[config.mk]
export PLATFORM = ihp-sg13g2
export DESIGN_NAME = mod_counter
export DESIGN_NICKNAME = d
export VERILOG_FILES = /design/src/rtl/counter_pkg.sv /design/src/rtl/mod_counter_next.sv /design/src/rtl/mod_counter.sv
export SDC_FILE = /design/constraint.sdc
export NUM_CORES = 1
export LEC_CHECK = 0
export BUFFER_PORTS_ARGS = -buffer_cell sg13g2_buf_2
export CORE_MARGIN = 35
export CORE_UTILIZATION = 30
export CTS_BUF_LIST = sg13g2_buf_8
export CTS_CLUSTER_DIAMETER = 30
export CTS_CLUSTER_SIZE = 7
export DETAILED_ROUTE_END_ITERATION = 10
export GPL_TIMING_DRIVEN = 0
export PLACE_DENSITY = 0.47
export SYNTH_ARGS = -nofsm -noshare
export SYNTH_HDL_FRONTEND = slang
export SYNTH_SLANG_ARGS = --single-unit
[constraint.sdc]
create_clock -name clk -period 2.9 [get_ports clk]
set_input_delay 0.29 -clock clk [delete_from_list [all_inputs] [get_ports clk]]
set_output_delay 0.29 -clock clk [all_outputs]
set_load 0.02 [all_outputs]
[src/rtl/counter_pkg.sv]
// Shared counter definitions: direction encodings and parameter legality check.
package counter_pkg;

  localparam logic DIR_UP   = 1'b1;
  localparam logic DIR_DOWN = 1'b0;

  // MODULUS must lie in 2..2**WIDTH.
  function automatic bit modulus_legal(input int unsigned width, input int unsigned modulus);
    return (modulus >= 32'd2) && (64'(modulus) <= (64'd1 << width));
  endfunction

endpackage

[src/rtl/mod_counter_next.sv]
// Next-count computation for the modulo counter: up/down with wrap or saturate at the ends.
module mod_counter_next
  import counter_pkg::*;
#(
  parameter int unsigned WIDTH    = 3,
  parameter int unsigned MODULUS  = 6,
  parameter int unsigned SATURATE = 0
) (
  input  logic [WIDTH-1:0] cur,
  input  logic             up_down,
  output logic [WIDTH-1:0] nxt
);

  localparam logic [WIDTH-1:0] TOP = WIDTH'(MODULUS - 1);
  localparam bit               SAT = (SATURATE != 0);

  always_comb begin
    nxt = cur;
    if (up_down == DIR_UP) begin
      if (cur == TOP) nxt = SAT ? cur : '0;
      else            nxt = cur + WIDTH'(1);
    end else begin
      if (cur == '0)  nxt = SAT ? cur : TOP;
      else            nxt = cur - WIDTH'(1);
    end
  end

endmodule

[src/rtl/mod_counter.sv]
// Modulo up/down counter with clear/load priority, wrap pulse, illegal-load pulse and wrap tally.
module mod_counter
  import counter_pkg::*;
#(
  parameter int unsigned WIDTH      = 3,
  parameter int unsigned MODULUS    = 6,
  parameter int unsigned SATURATE   = 0,
  parameter int unsigned WRAP_WIDTH = 8
) (
  input  logic                  clk,
  input  logic                  reset,
  input  logic                  enable,
  input  logic                  up_down,
  input  logic                  clear,
  input  logic                  load,
  input  logic [WIDTH-1:0]      load_value,
  output logic [WIDTH-1:0]      out,
  output logic                  tc,
  output logic                  wrap,
  output logic                  load_err,
  output logic [WRAP_WIDTH-1:0] wrap_count
);

  localparam logic [WIDTH-1:0]      TOP     = WIDTH'(MODULUS - 1);
  localparam logic [WIDTH:0]        MOD_EXT = (WIDTH + 1)'(MODULUS);
  localparam logic [WRAP_WIDTH-1:0] WC_MAX  = '1;

  if (!modulus_legal(WIDTH, MODULUS)) begin : g_bad_modulus
    $error("mod_counter: MODULUS out of range 2..2**WIDTH");
  end

  logic [WIDTH-1:0] nxt;
  logic             load_bad;

  mod_counter_next #(
    .WIDTH    (WIDTH),
    .MODULUS  (MODULUS),
    .SATURATE (SATURATE)
  ) u_next (
    .cur     (out),
    .up_down (up_down),
    .nxt     (nxt)
  );

  assign load_bad = ({1'b0, load_value} >= MOD_EXT);

  // Terminal count only when an enabled advance would hit the sequence end.
  always_comb begin
    tc = 1'b0;
    if (enable && !clear && !load)
      tc = (up_down == DIR_UP) ? (out == TOP) : (out == '0);
  end

  always_ff @(posedge clk or posedge reset) begin
    if (reset) begin
      out        <= '0;
      wrap       <= 1'b0;
      load_err   <= 1'b0;
      wrap_count <= '0;
    end else begin
      wrap     <= 1'b0;
      load_err <= 1'b0;
      if (clear) begin
        out        <= '0;
        wrap_count <= '0;
      end else if (load) begin
        out      <= load_bad ? TOP : load_value;
        load_err <= load_bad;
      end else if (enable) begin
        out  <= nxt;
        wrap <= tc;
        if (tc && (wrap_count != WC_MAX))
          wrap_count <= wrap_count + WRAP_WIDTH'(1);
      end
    end
  end

endmodule

==> results of run 1 <==
worst max path at each step:
stage	startpoint	slack (ps)	end
global placement	up_down	1450	tc
floorplan	out[0]	1730	tc
detailed placement	up_down	1270	tc
global route	out[0]	1140	tc
finish	out[0]	1290	tc
CTS	out[0]	1250	tc
registers in the layout, summed over array words and instances, names as in the netlist:
name / flops
load_err: 1
wrap: 1
wrap_count: 8
out: 3
metrics by stage:
stage	setup slack, ps	hold WS [ps]	cells	cell area [um^2]
floorplan	1730	350	87	1390
global placement	1450	320	109	1590
detailed placement	1270	325	115	1630
CTS	1250	334	119	1710
global route	1140	336	119	1710
finish	1290	333	119	1710
worst register-to-register path: stages (launching register included):
cell and delay (ps):
dfrbpq_1 250, or2_1 140, o21ai_1 230, buf_8 150, buf_1 150, and4_1 180, nor3_1 40
cells in the final DEF, fill, tap and decap left out, types with 5 or more instances in the layout:
cell type / netlist / final
o21ai_1: 5 / 5
nand2_1: 6 / 6
buf_2: 0 / 22
a21oi_1: 9 / 9
and4_1: 5 / 5
buf_1: 1 / 7
inv_1: 7 / 8
nor3_1: 7 / 7
dfrbpq_1: 13 / 13
metal layers:
layer / vias to the layer above / global-route usage, %
Metal5: - / 0
Metal4: 0 / 0
Metal3: 8 / 3.81
Metal2: 303 / 5.95
Metal1: 392 / -
power groups by stage:
stage / Clock [mW] / Sequential, mW / Combinational [mW]
5_1_grt: 0.132 / 0.251 / 0.0460
6_report: 0.123 / 0.250 / 0.0409
3_5_place_dp: 0 / 0.253 / 0.0419
3_3_place_gp: 0 / 0.255 / 0.0373
2_1_floorplan: 0 / 0.256 / 0.0209
4_1_cts: 0.127 / 0.250 / 0.0420
kinds of logic after synthesis:
group | synth area share [%]
AO/OA/AOI/OAI | 12.9
XOR/XNOR | 2.09
buffers and inverters | 4.96
flip-flops | 45.8
multiplexers | 3.92
AND/OR/NAND/NOR | 30.3
layout make-up:
| type | count | area (um^2) | area share [%] |
|---|---|---|---|
| multi-input combinational | 65 | 684 | 40.0 |
| timing repair buffer | 28 | 243 | 14.2 |
| buffer | 2 | 30.8 | 1.80 |
| inverter | 7 | 38.1 | 2.23 |
| clock inverter | 1 | 5.44 | 0.318 |
| sequential | 13 | 637 | 37.3 |
| clock buffer | 3 | 70.8 | 4.14 |
==> run summary, run 1 <==
Critical path
- buffers and inverters — family of cells with the greatest summed delay on the critical path
- flip-flop — startpoint type of the worst setup path
- 2610 ps — Required @ worst endpoint
- 1320 ps — arrival time of the worst setup path
- out[0] — Reg-to-Reg Start
- wrap_count[2] — critical register-to-register path endpoint
- 8 — highest fanout seen on the critical path
- 6 — logic depth of the worst path, buffers included
- 6 — count of cells along the worst register-to-register path
- dfrbpq_1 — Slowest cell on crit path
- output port — critical path capture point type
- reg -> out — kind of critical path
- 250 ps — maximum cell stage delay along the critical path
- 3 — buffers and inverters on the worst path
- 1650 ps — minimum setup slack among reg-to-reg paths
- or2_1, o21ai_1, buf_8, buf_1, and3_1, buf_2 — Critical Path, Cell by Cell

Clocking
- 0 — number of hold buffers added after cts
- 0 — count of cells resized by post-cts repair
- 13 — count of clock tree sinks
- 2 — maximum buffer depth of the clock tree
- buf_8 — Root Buffer Master
- 1 — deepest level of the CTS H-tree
- 0 — post-CTS setup buffer count
- 30 ps — clock transition at the registers of the reported paths
- 3 — clock buffers created by TritonCTS
- 130 ps — later-pin clock latency in the skew report
- done — clock tree from TritonCTS

Timing
- 0 — number of failing setup endpoints in the final timing report
- 0 — number of hold violations in the final report
- 0 — max-fanout violation count
- 268 ps — transition time of the tightest slew-check pin
- no — setup repair after global routing missed its margin
- 55.7% — Tcrit/Tclk final
- 0 ps — setup total negative slack
- 0 — max-slew violation total from the final report
- 620 MHz — highest attainable clock frequency
- 1610 ps — Period minus WS final
- 89.3% — remaining max-slew budget at the tightest pin
- 1.38 ps — Worst Clk Skew

Die
- 0.00435 mm^2 — area of the placeable core
- 17 — Placement Rows
- 32.0% — initial cell density of the core
- 138 um — Die Ht
- 0 — well-tap cell count
- 138 um — Die W
- 0.0191 mm^2 — DIE AREA
- 23 — number of top-level pins

Hold path
- reg -> reg — Worst Hold Class
- 2 — count of cells along the worst hold path
- wrap_count[2] — capture endpoint of the worst hold path
- wrap_count[2] — hold path startpoint

Drt
- 28.4 um — routed length per instance
- 3380 um — total length of routed wires
- Metal4 — top routing layer used
- 0 — DRC errors left
- 0 — number of nets with antenna violations after detailed routing
- 4 — Detailed Routing Iterations Pass 1
- 5.91 — drt via density
- 1900 um — Metal2 wire length
- 1440 um — routed wire length on Metal3
- 42 um — Metal4 WL post-DR
- 703 — detailed-route via count
- 38 — detailed router's first-iteration violation count

Logic synthesis
- 16.0 um^2 — Avg Cell Area, Syn
- dfrbpq_1 — most used flip-flop cell after synthesis
- dfrbpq_1 — library cell with the highest instance count after synthesis
- 45.8% — post-synthesis sequential area ratio
- 13 — count of state elements after synthesis
- 45.8% — share of the synthesized area in the top cell type
- 87 — instance count of the mapped netlist
- dfrbpq_1, a21oi_1, and4_1, nor3_1, mux2_1 — largest cells by area after synthesis
- 1 — number of warnings issued by yosys
- 24 — Distinct cells, synth
- dfrbpq_1, a21oi_1, inv_1, nor3_1, nand2_1 — Commonest cells post-synth
- 96 — syn nets
- 0.00139 mm^2 — Mapped Area
- dfrbpq_1 — dominant cell type by area after synthesis

Power
- 60.4% — sequential cell fraction of total power
- 168 nW — Leakage Power
- 1090 uV — IR Drop Worst-Case VDD
- 343 uW — Pint
- 29.8% — fraction of power consumed by the clock network
- 17.3% — Net Sw Frac
- 243 mW/mm^2 — power density of the placed cells
- 415 uW — Power Total
- 9.9% — share of total power in combinational logic
- 71.9 uW — net switching power

Global routing
- 9 — pin count of the biggest net entering global routing
- 0 — initial antenna violation count
- 713 — vias in the first global route
- 5000 um — first-pass GRT wire length
- 2.38% — combined global-route utilization of all metal layers
- 0 — final global-route overflow total

Placed design
- 22 — I/O Buffers
- 2740 um — dpl hpwl
- 0.503 — placer congestion estimate

Cells and area
- 302 — Filler Cell Count
- 129 — Net count, final
- 0 — antenna fix cells
- 39.3% — utilization after layout
- 23.0% — area grow syn2layout
- 22.7% — share of post-route cells with drive strength above 1

Outcome
- finished, final reports clean — result of the run

Job
- 0 — Max-Cap Viols

Note: power is estimated with default switching activity, not from simulation.
==> run 2, diff against run 1 <==
==> constraint.sdc (replaced) <==
create_clock -name clk -period 1.55 [get_ports clk]
set_input_delay 0.155 -clock clk [delete_from_list [all_inputs] [get_ports clk]]
set_output_delay 0.155 -clock clk [all_outputs]
set_load 0.02 [all_outputs]
==> run 2 against run 1 <==
Compared with the run above:
- clock skew is essentially flat
- sequential power grew 88%
- first-iteration DRC count fell by 7.9%
- setup slack worse by 1200 ps
- non-clock buffer count rose by 4
- highest routed layer unchanged
- cell area grew 1.8%
- global-route usage unchanged
- count of clock-buffer cells in the layout did not move
- total power grew 88%
- sequential share of layout area decreased by 0.66 points
- largest power group unchanged
- die area stayed put
==> run summary, run 2 (synthesis gave the netlist of run 1 again) <==
Drt
- 35 — detailed router's first-iteration violation count
- 2 — Detailed Routing Iterations Pass 1
- 0 — DRC errors left
- 1410 um — routed wire length on Metal3
- 715 — detailed-route via count
- 0 — number of nets with antenna violations after detailed routing
- 1980 um — Metal2 wire length
- 5.81 — drt via density
- 16 um — Metal4 WL post-DR
- 3410 um — total length of routed wires
- 27.7 um — routed length per instance
- Metal4 — top routing layer used

Critical path
- out[2] — Reg-to-Reg Start
- 360 ps — minimum setup slack among reg-to-reg paths
- wrap_count[2] — critical register-to-register path endpoint
- reg -> out — kind of critical path
- output port — critical path capture point type
- 1260 ps — arrival time of the worst setup path
- flip-flop — startpoint type of the worst setup path
- 8 — count of cells along the worst register-to-register path
- 1390 ps — Required @ worst endpoint
- 8 — highest fanout seen on the critical path

Die
- 17 — Placement Rows
- 32.0% — initial cell density of the core
- 0 — well-tap cell count
- 138 um — Die W
- 0.0191 mm^2 — DIE AREA
- 23 — number of top-level pins
- 138 um — Die Ht
- 0.00435 mm^2 — area of the placeable core

Timing
- 0 — max-slew violation total from the final report
- 0 — max-fanout violation count
- 0.932 ps — Worst Clk Skew
- 136 ps — post-layout worst setup margin
- 89.7% — remaining max-slew budget at the tightest pin
- 0 — number of failing setup endpoints in the final timing report
- 0 — number of hold violations in the final report
- 259 ps — transition time of the tightest slew-check pin
- 1410 ps — Period minus WS final
- 205 ps — worst hold slack
- no — setup repair after global routing missed its margin
- 0 ps — setup total negative slack
- 91.2% — Tcrit/Tclk final
- 707 MHz — highest attainable clock frequency

Placed design
- 182 ps — pre-CTS setup slack
- 115 — # placed instances
- 0.503 — placer congestion estimate
- 22 — I/O Buffers
- 2740 um — dpl hpwl
- 0.00163 mm^2 — Placement Cell Area

Global routing
- 2.38% — combined global-route utilization of all metal layers
- 5000 um — first-pass GRT wire length
- 0 — initial antenna violation count
- 9 — pin count of the biggest net entering global routing
- 713 — vias in the first global route
- 0 — final global-route overflow total

Clocking
- 30 ps — clock transition at the registers of the reported paths
- 1 — deepest level of the CTS H-tree
- done — clock tree from TritonCTS
- 2 — maximum buffer depth of the clock tree
- 3 — clock buffers created by TritonCTS
- 130 ps — later-pin clock latency in the skew report
- buf_8 — Root Buffer Master
- 0 — number of hold buffers added after cts
- 13 — count of clock tree sinks

Power
- 448 mW/mm^2 — power density of the placed cells
- 166 nW — Leakage Power
- 2010 uV — IR Drop Worst-Case VDD

Cells and area
- 22.8% — share of post-route cells with drive strength above 1
- 25.2% — area grow syn2layout
- wrap_count — register ranked first by flip-flop count
- 0 — antenna fix cells
- 8 — flip-flop count of the largest register after layout
- buf_2 — most common cell after layout, fill and taps aside
- 133 — Net count, final
- buf_2, dfrbpq_1, buf_1 — leading cell types in the layout, fill and taps excluded
- 123 — non-filler instance count after layout
- 0.00174 mm^2 — area of all placed cells without fillers
- wrap_count (8), out (3) — leading registers by flop count

Hold path
- load_value[1] — hold path startpoint
- in -> reg — Worst Hold Class
- 2 — count of cells along the worst hold path
- load_err — capture endpoint of the worst hold path

Job
- 0 — Max-Cap Viols

Outcome
- finished, final reports clean — result of the run

[run 2: cell type report]
| class | count | area (um^2) |
|---|---|---|
| clock buffer | 3 | 70.8 |
| timing repair buffer | 32 | 274 |
| multi-input combinational | 65 | 684 |
| sequential | 13 | 637 |
| buffer | 2 | 30.8 |
| clock inverter | 1 | 5.44 |
| inverter | 7 | 38.1 |
| fill | 300 | 2610 |
[run 2: repair_timing]
action,4_1_cts,5_1_grt
gates resized for setup,0,0
setup buffers,0,4
endpoints found under the setup margin,0,1
[run 2: worst max-delay path, stage by stage (launching register included)]
cell and delay (ps):
dfrbpq_1 190, buf_1 150, nand3_1 110, o21ai_1 60, buf_2 120, buf_8 80
buf_1 150, and3_1 170, buf_2 110
[run 2: worst max-delay path by stage]
| stage | to | start | slack (ps) | cells past startpoint |
|---|---|---|---|---|
| finish | tc | out[2] | 140 | 8 |
| CTS | tc | out[0] | 30 | 6 |
| detailed placement | tc | out[0] | 180 | 6 |
| floorplan | wrap_count[1] | out[0] | 490 | 4 |
| global route | tc | out[2] | 1 | 8 |
| global placement | tc | out[0] | 350 | 5 |
[run 2: power by group]
group,switching (mW),total (mW),internal (mW)
Sequential,0.00530,0.469,0.463
Clock,0.0840,0.229,0.145
Combinational,0.0448,0.0814,0.0365
[run 2: stage by stage]
step                      power (mW)  utilization, %
after floorplan                0.518               -
final                          0.779            40.0
after detailed placement       0.551            37.5
after global routing           0.807            40.0
after global placement         0.546            36.5
after CTS                      0.784            39.3
[run 2: routing by layer]
| metal | up-vias | global-route usage [%] |
|---|---|---|
| Metal5 | - | 0 |
| Metal4 | 0 | 0 |
| Metal3 | 4 | 3.81 |
| Metal2 | 311 | 5.95 |
| Metal1 | 400 | - |
==> run 3, diff against run 2 <==
--- a/config.mk
+++ b/config.mk
@@ -8,7 +8,7 @@
 export BUFFER_PORTS_ARGS = -buffer_cell sg13g2_buf_2
 export CORE_MARGIN = 35
 export CORE_UTILIZATION = 30
-export CTS_BUF_LIST = sg13g2_buf_8
+export CTS_BUF_LIST = sg13g2_buf_4 sg13g2_buf_8
 export CTS_CLUSTER_DIAMETER = 30
 export CTS_CLUSTER_SIZE = 7
 export DETAILED_ROUTE_END_ITERATION = 10
==> run 3 against run 2 <==
Compared with the run above:
- first-iteration DRC count decreased by 60%
- clock power decreased by 34%
- worst hold slack got worse by 49 ps
- sequential cell count unchanged
- fmax increased by 0.79%
- global-route usage decreased by 0.051 points
- count of clock-buffer cells in the layout unchanged
- critical endpoint unchanged
- largest power group unchanged
- highest routed layer unchanged
==> run summary, run 3 (synthesis gave the netlist of run 1 again) <==
Power
- 126 uW — net switching power
- 411 mW/mm^2 — power density of the placed cells
- 18.1% — Net Sw Frac
- 11.3% — share of total power in combinational logic
- 21.6% — fraction of power consumed by the clock network
- 569 uW — Pint
- 168 nW — Leakage Power
- 67.2% — sequential cell fraction of total power
- 3420 uV — IR Drop Worst-Case VDD

Global routing
- 0 — final global-route overflow total
- 4970 um — first-pass GRT wire length
- 2.33% — combined global-route utilization of all metal layers
- 0 — initial antenna violation count
- 715 — vias in the first global route
- 9 — pin count of the biggest net entering global routing

Die
- 17 — Placement Rows
- 138 um — Die Ht
- 138 um — Die W
- 32.0% — initial cell density of the core
- 23 — number of top-level pins
- 0 — well-tap cell count
- 0.00435 mm^2 — area of the placeable core
- 0.0191 mm^2 — DIE AREA

Critical path
- 6 — count of cells along the worst register-to-register path
- 8 — highest fanout seen on the critical path
- reg -> out — kind of critical path
- output port — critical path capture point type
- 1250 ps — arrival time of the worst setup path
- wrap_count[2] — critical register-to-register path endpoint
- 1390 ps — Required @ worst endpoint
- flip-flop — startpoint type of the worst setup path
- out[0] — Reg-to-Reg Start
- 430 ps — minimum setup slack among reg-to-reg paths

Placed design
- 2740 um — dpl hpwl
- 0.503 — placer congestion estimate
- 22 — I/O Buffers

Drt
- 700 — detailed-route via count
- 28.2 um — routed length per instance
- 0 — DRC errors left
- 14 — detailed router's first-iteration violation count
- 5.83 — drt via density
- 3380 um — total length of routed wires
- 4 — Detailed Routing Iterations Pass 1
- 0 — number of nets with antenna violations after detailed routing

Clocking
- buf_4 — Root Buffer Master
- 0 — number of hold buffers added after cts
- 180 ps — later-pin clock latency in the skew report
- 2 — maximum buffer depth of the clock tree
- 13 — count of clock tree sinks
- 50 ps — clock transition at the registers of the reported paths
- 3 — clock buffers created by TritonCTS
- 1 — deepest level of the CTS H-tree
- done — clock tree from TritonCTS

Cells and area
- 21.8% — area grow syn2layout
- wrap_count (8), out (3) — leading registers by flop count
- 8 — flip-flop count of the largest register after layout
- 24.2% — share of post-route cells with drive strength above 1
- 0 — antenna fix cells
- buf_2, dfrbpq_1, a21oi_1 — leading cell types in the layout, fill and taps excluded
- wrap_count — register ranked first by flip-flop count
- 130 — Net count, final
- buf_2 — most common cell after layout, fill and taps aside

Hold path
- load_err — capture endpoint of the worst hold path
- in -> reg — Worst Hold Class
- 2 — count of cells along the worst hold path
- load_value[1] — hold path startpoint

Job
- 0 — Max-Cap Viols

Timing
- 0 — max-fanout violation count
- 89.5% — remaining max-slew budget at the tightest pin
- 713 MHz — highest attainable clock frequency
- 0 ps — setup total negative slack
- 156 ps — worst hold slack
- 0 — number of failing setup endpoints in the final timing report
- 90.5% — Tcrit/Tclk final
- 263 ps — transition time of the tightest slew-check pin
- 0 — max-slew violation total from the final report
- no — setup repair after global routing missed its margin
- 0 — number of hold violations in the final report
- 1400 ps — Period minus WS final
- 2.71 ps — Worst Clk Skew

Outcome
- finished, final reports clean — result of the run

[run 3: changes by cell type in the layout (fill, tap and decap cells not counted)]
| cell | previous run | this run |
|---|---|---|
| buf_1 | 10 | 7 |
| buf_4 | 0 | 3 |
| buf_8 | 4 | 1 |
| dfrbpq_1 | 13 | 12 |
| dfrbpq_2 | 0 | 1 |
[run 3: through the flow]
step / instances / worst slack [ps] / util (%) / power (mW) / instance area (um^2)
floorplan: 87 / 486 / - / 0.518 / 1390
global placement: 109 / 354 / 36.5 / 0.546 / 1590
detailed placement: 115 / 182 / 37.5 / 0.551 / 1630
CTS: 120 / 70.6 / 38.8 / 0.699 / 1690
global route: 120 / 26.7 / 38.9 / 0.716 / 1690
finish: 120 / 147 / 38.9 / 0.696 / 1690
[run 3: worst max-delay path by stage]
stage	end	depth (start not counted)	startpoint
after global placement	tc	5	out[0]
after detailed placement	tc	6	out[0]
after CTS	tc	6	out[0]
after floorplan	wrap_count[1]	4	out[0]
final	tc	6	out[0]
after global routing	tc	7	out[2]
[run 3: layout make-up]
cell class,count,area (um^2)
Clock buffer,3,43.5
Inverter,7,38.1
Timing Repair Buffer,29,252
Multi-Input combinational cell,65,684
Buffer,2,30.8
Fill cell,302,2660
Clock inverter,1,5.44
Sequential cell,13,639
[run 3: layer usage]
metal / wire [um] / GRT usage, %
Metal2: 1970 / 5.83
Metal4: 21 / 0
Metal3: 1390 / 3.72
Metal5: 0 / 0
[run 3: what timing repair did]
| item | 4_1_cts | 5_1_grt |
|---|---|---|
| setup endpoints to repair | 1 | 1 |
| pin swaps | 1 | 1 |
| gates resized for setup | 0 | 2 |
| setup buffers | 1 | 0 |
| endpoints found under the hold margin | 0 | 0 |
[run 3: power by group through the flow]
stage | registers (mW) | logic [mW] | clock network [mW]
final | 0.467 | 0.0783 | 0.150
after global routing | 0.468 | 0.0875 | 0.161
after CTS | 0.466 | 0.0797 | 0.153
after detailed placement | 0.473 | 0.0783 | 0
after global placement | 0.477 | 0.0698 | 0
after floorplan | 0.479 | 0.0391 | 0
[run 3: worst max-delay path, stage by stage (launching register included)]
cell and delay [ps]:
dfrbpq_2 230, or2_1 120, o21ai_1 160, buf_8 120, buf_1 150, and3_1 170, buf_2 110
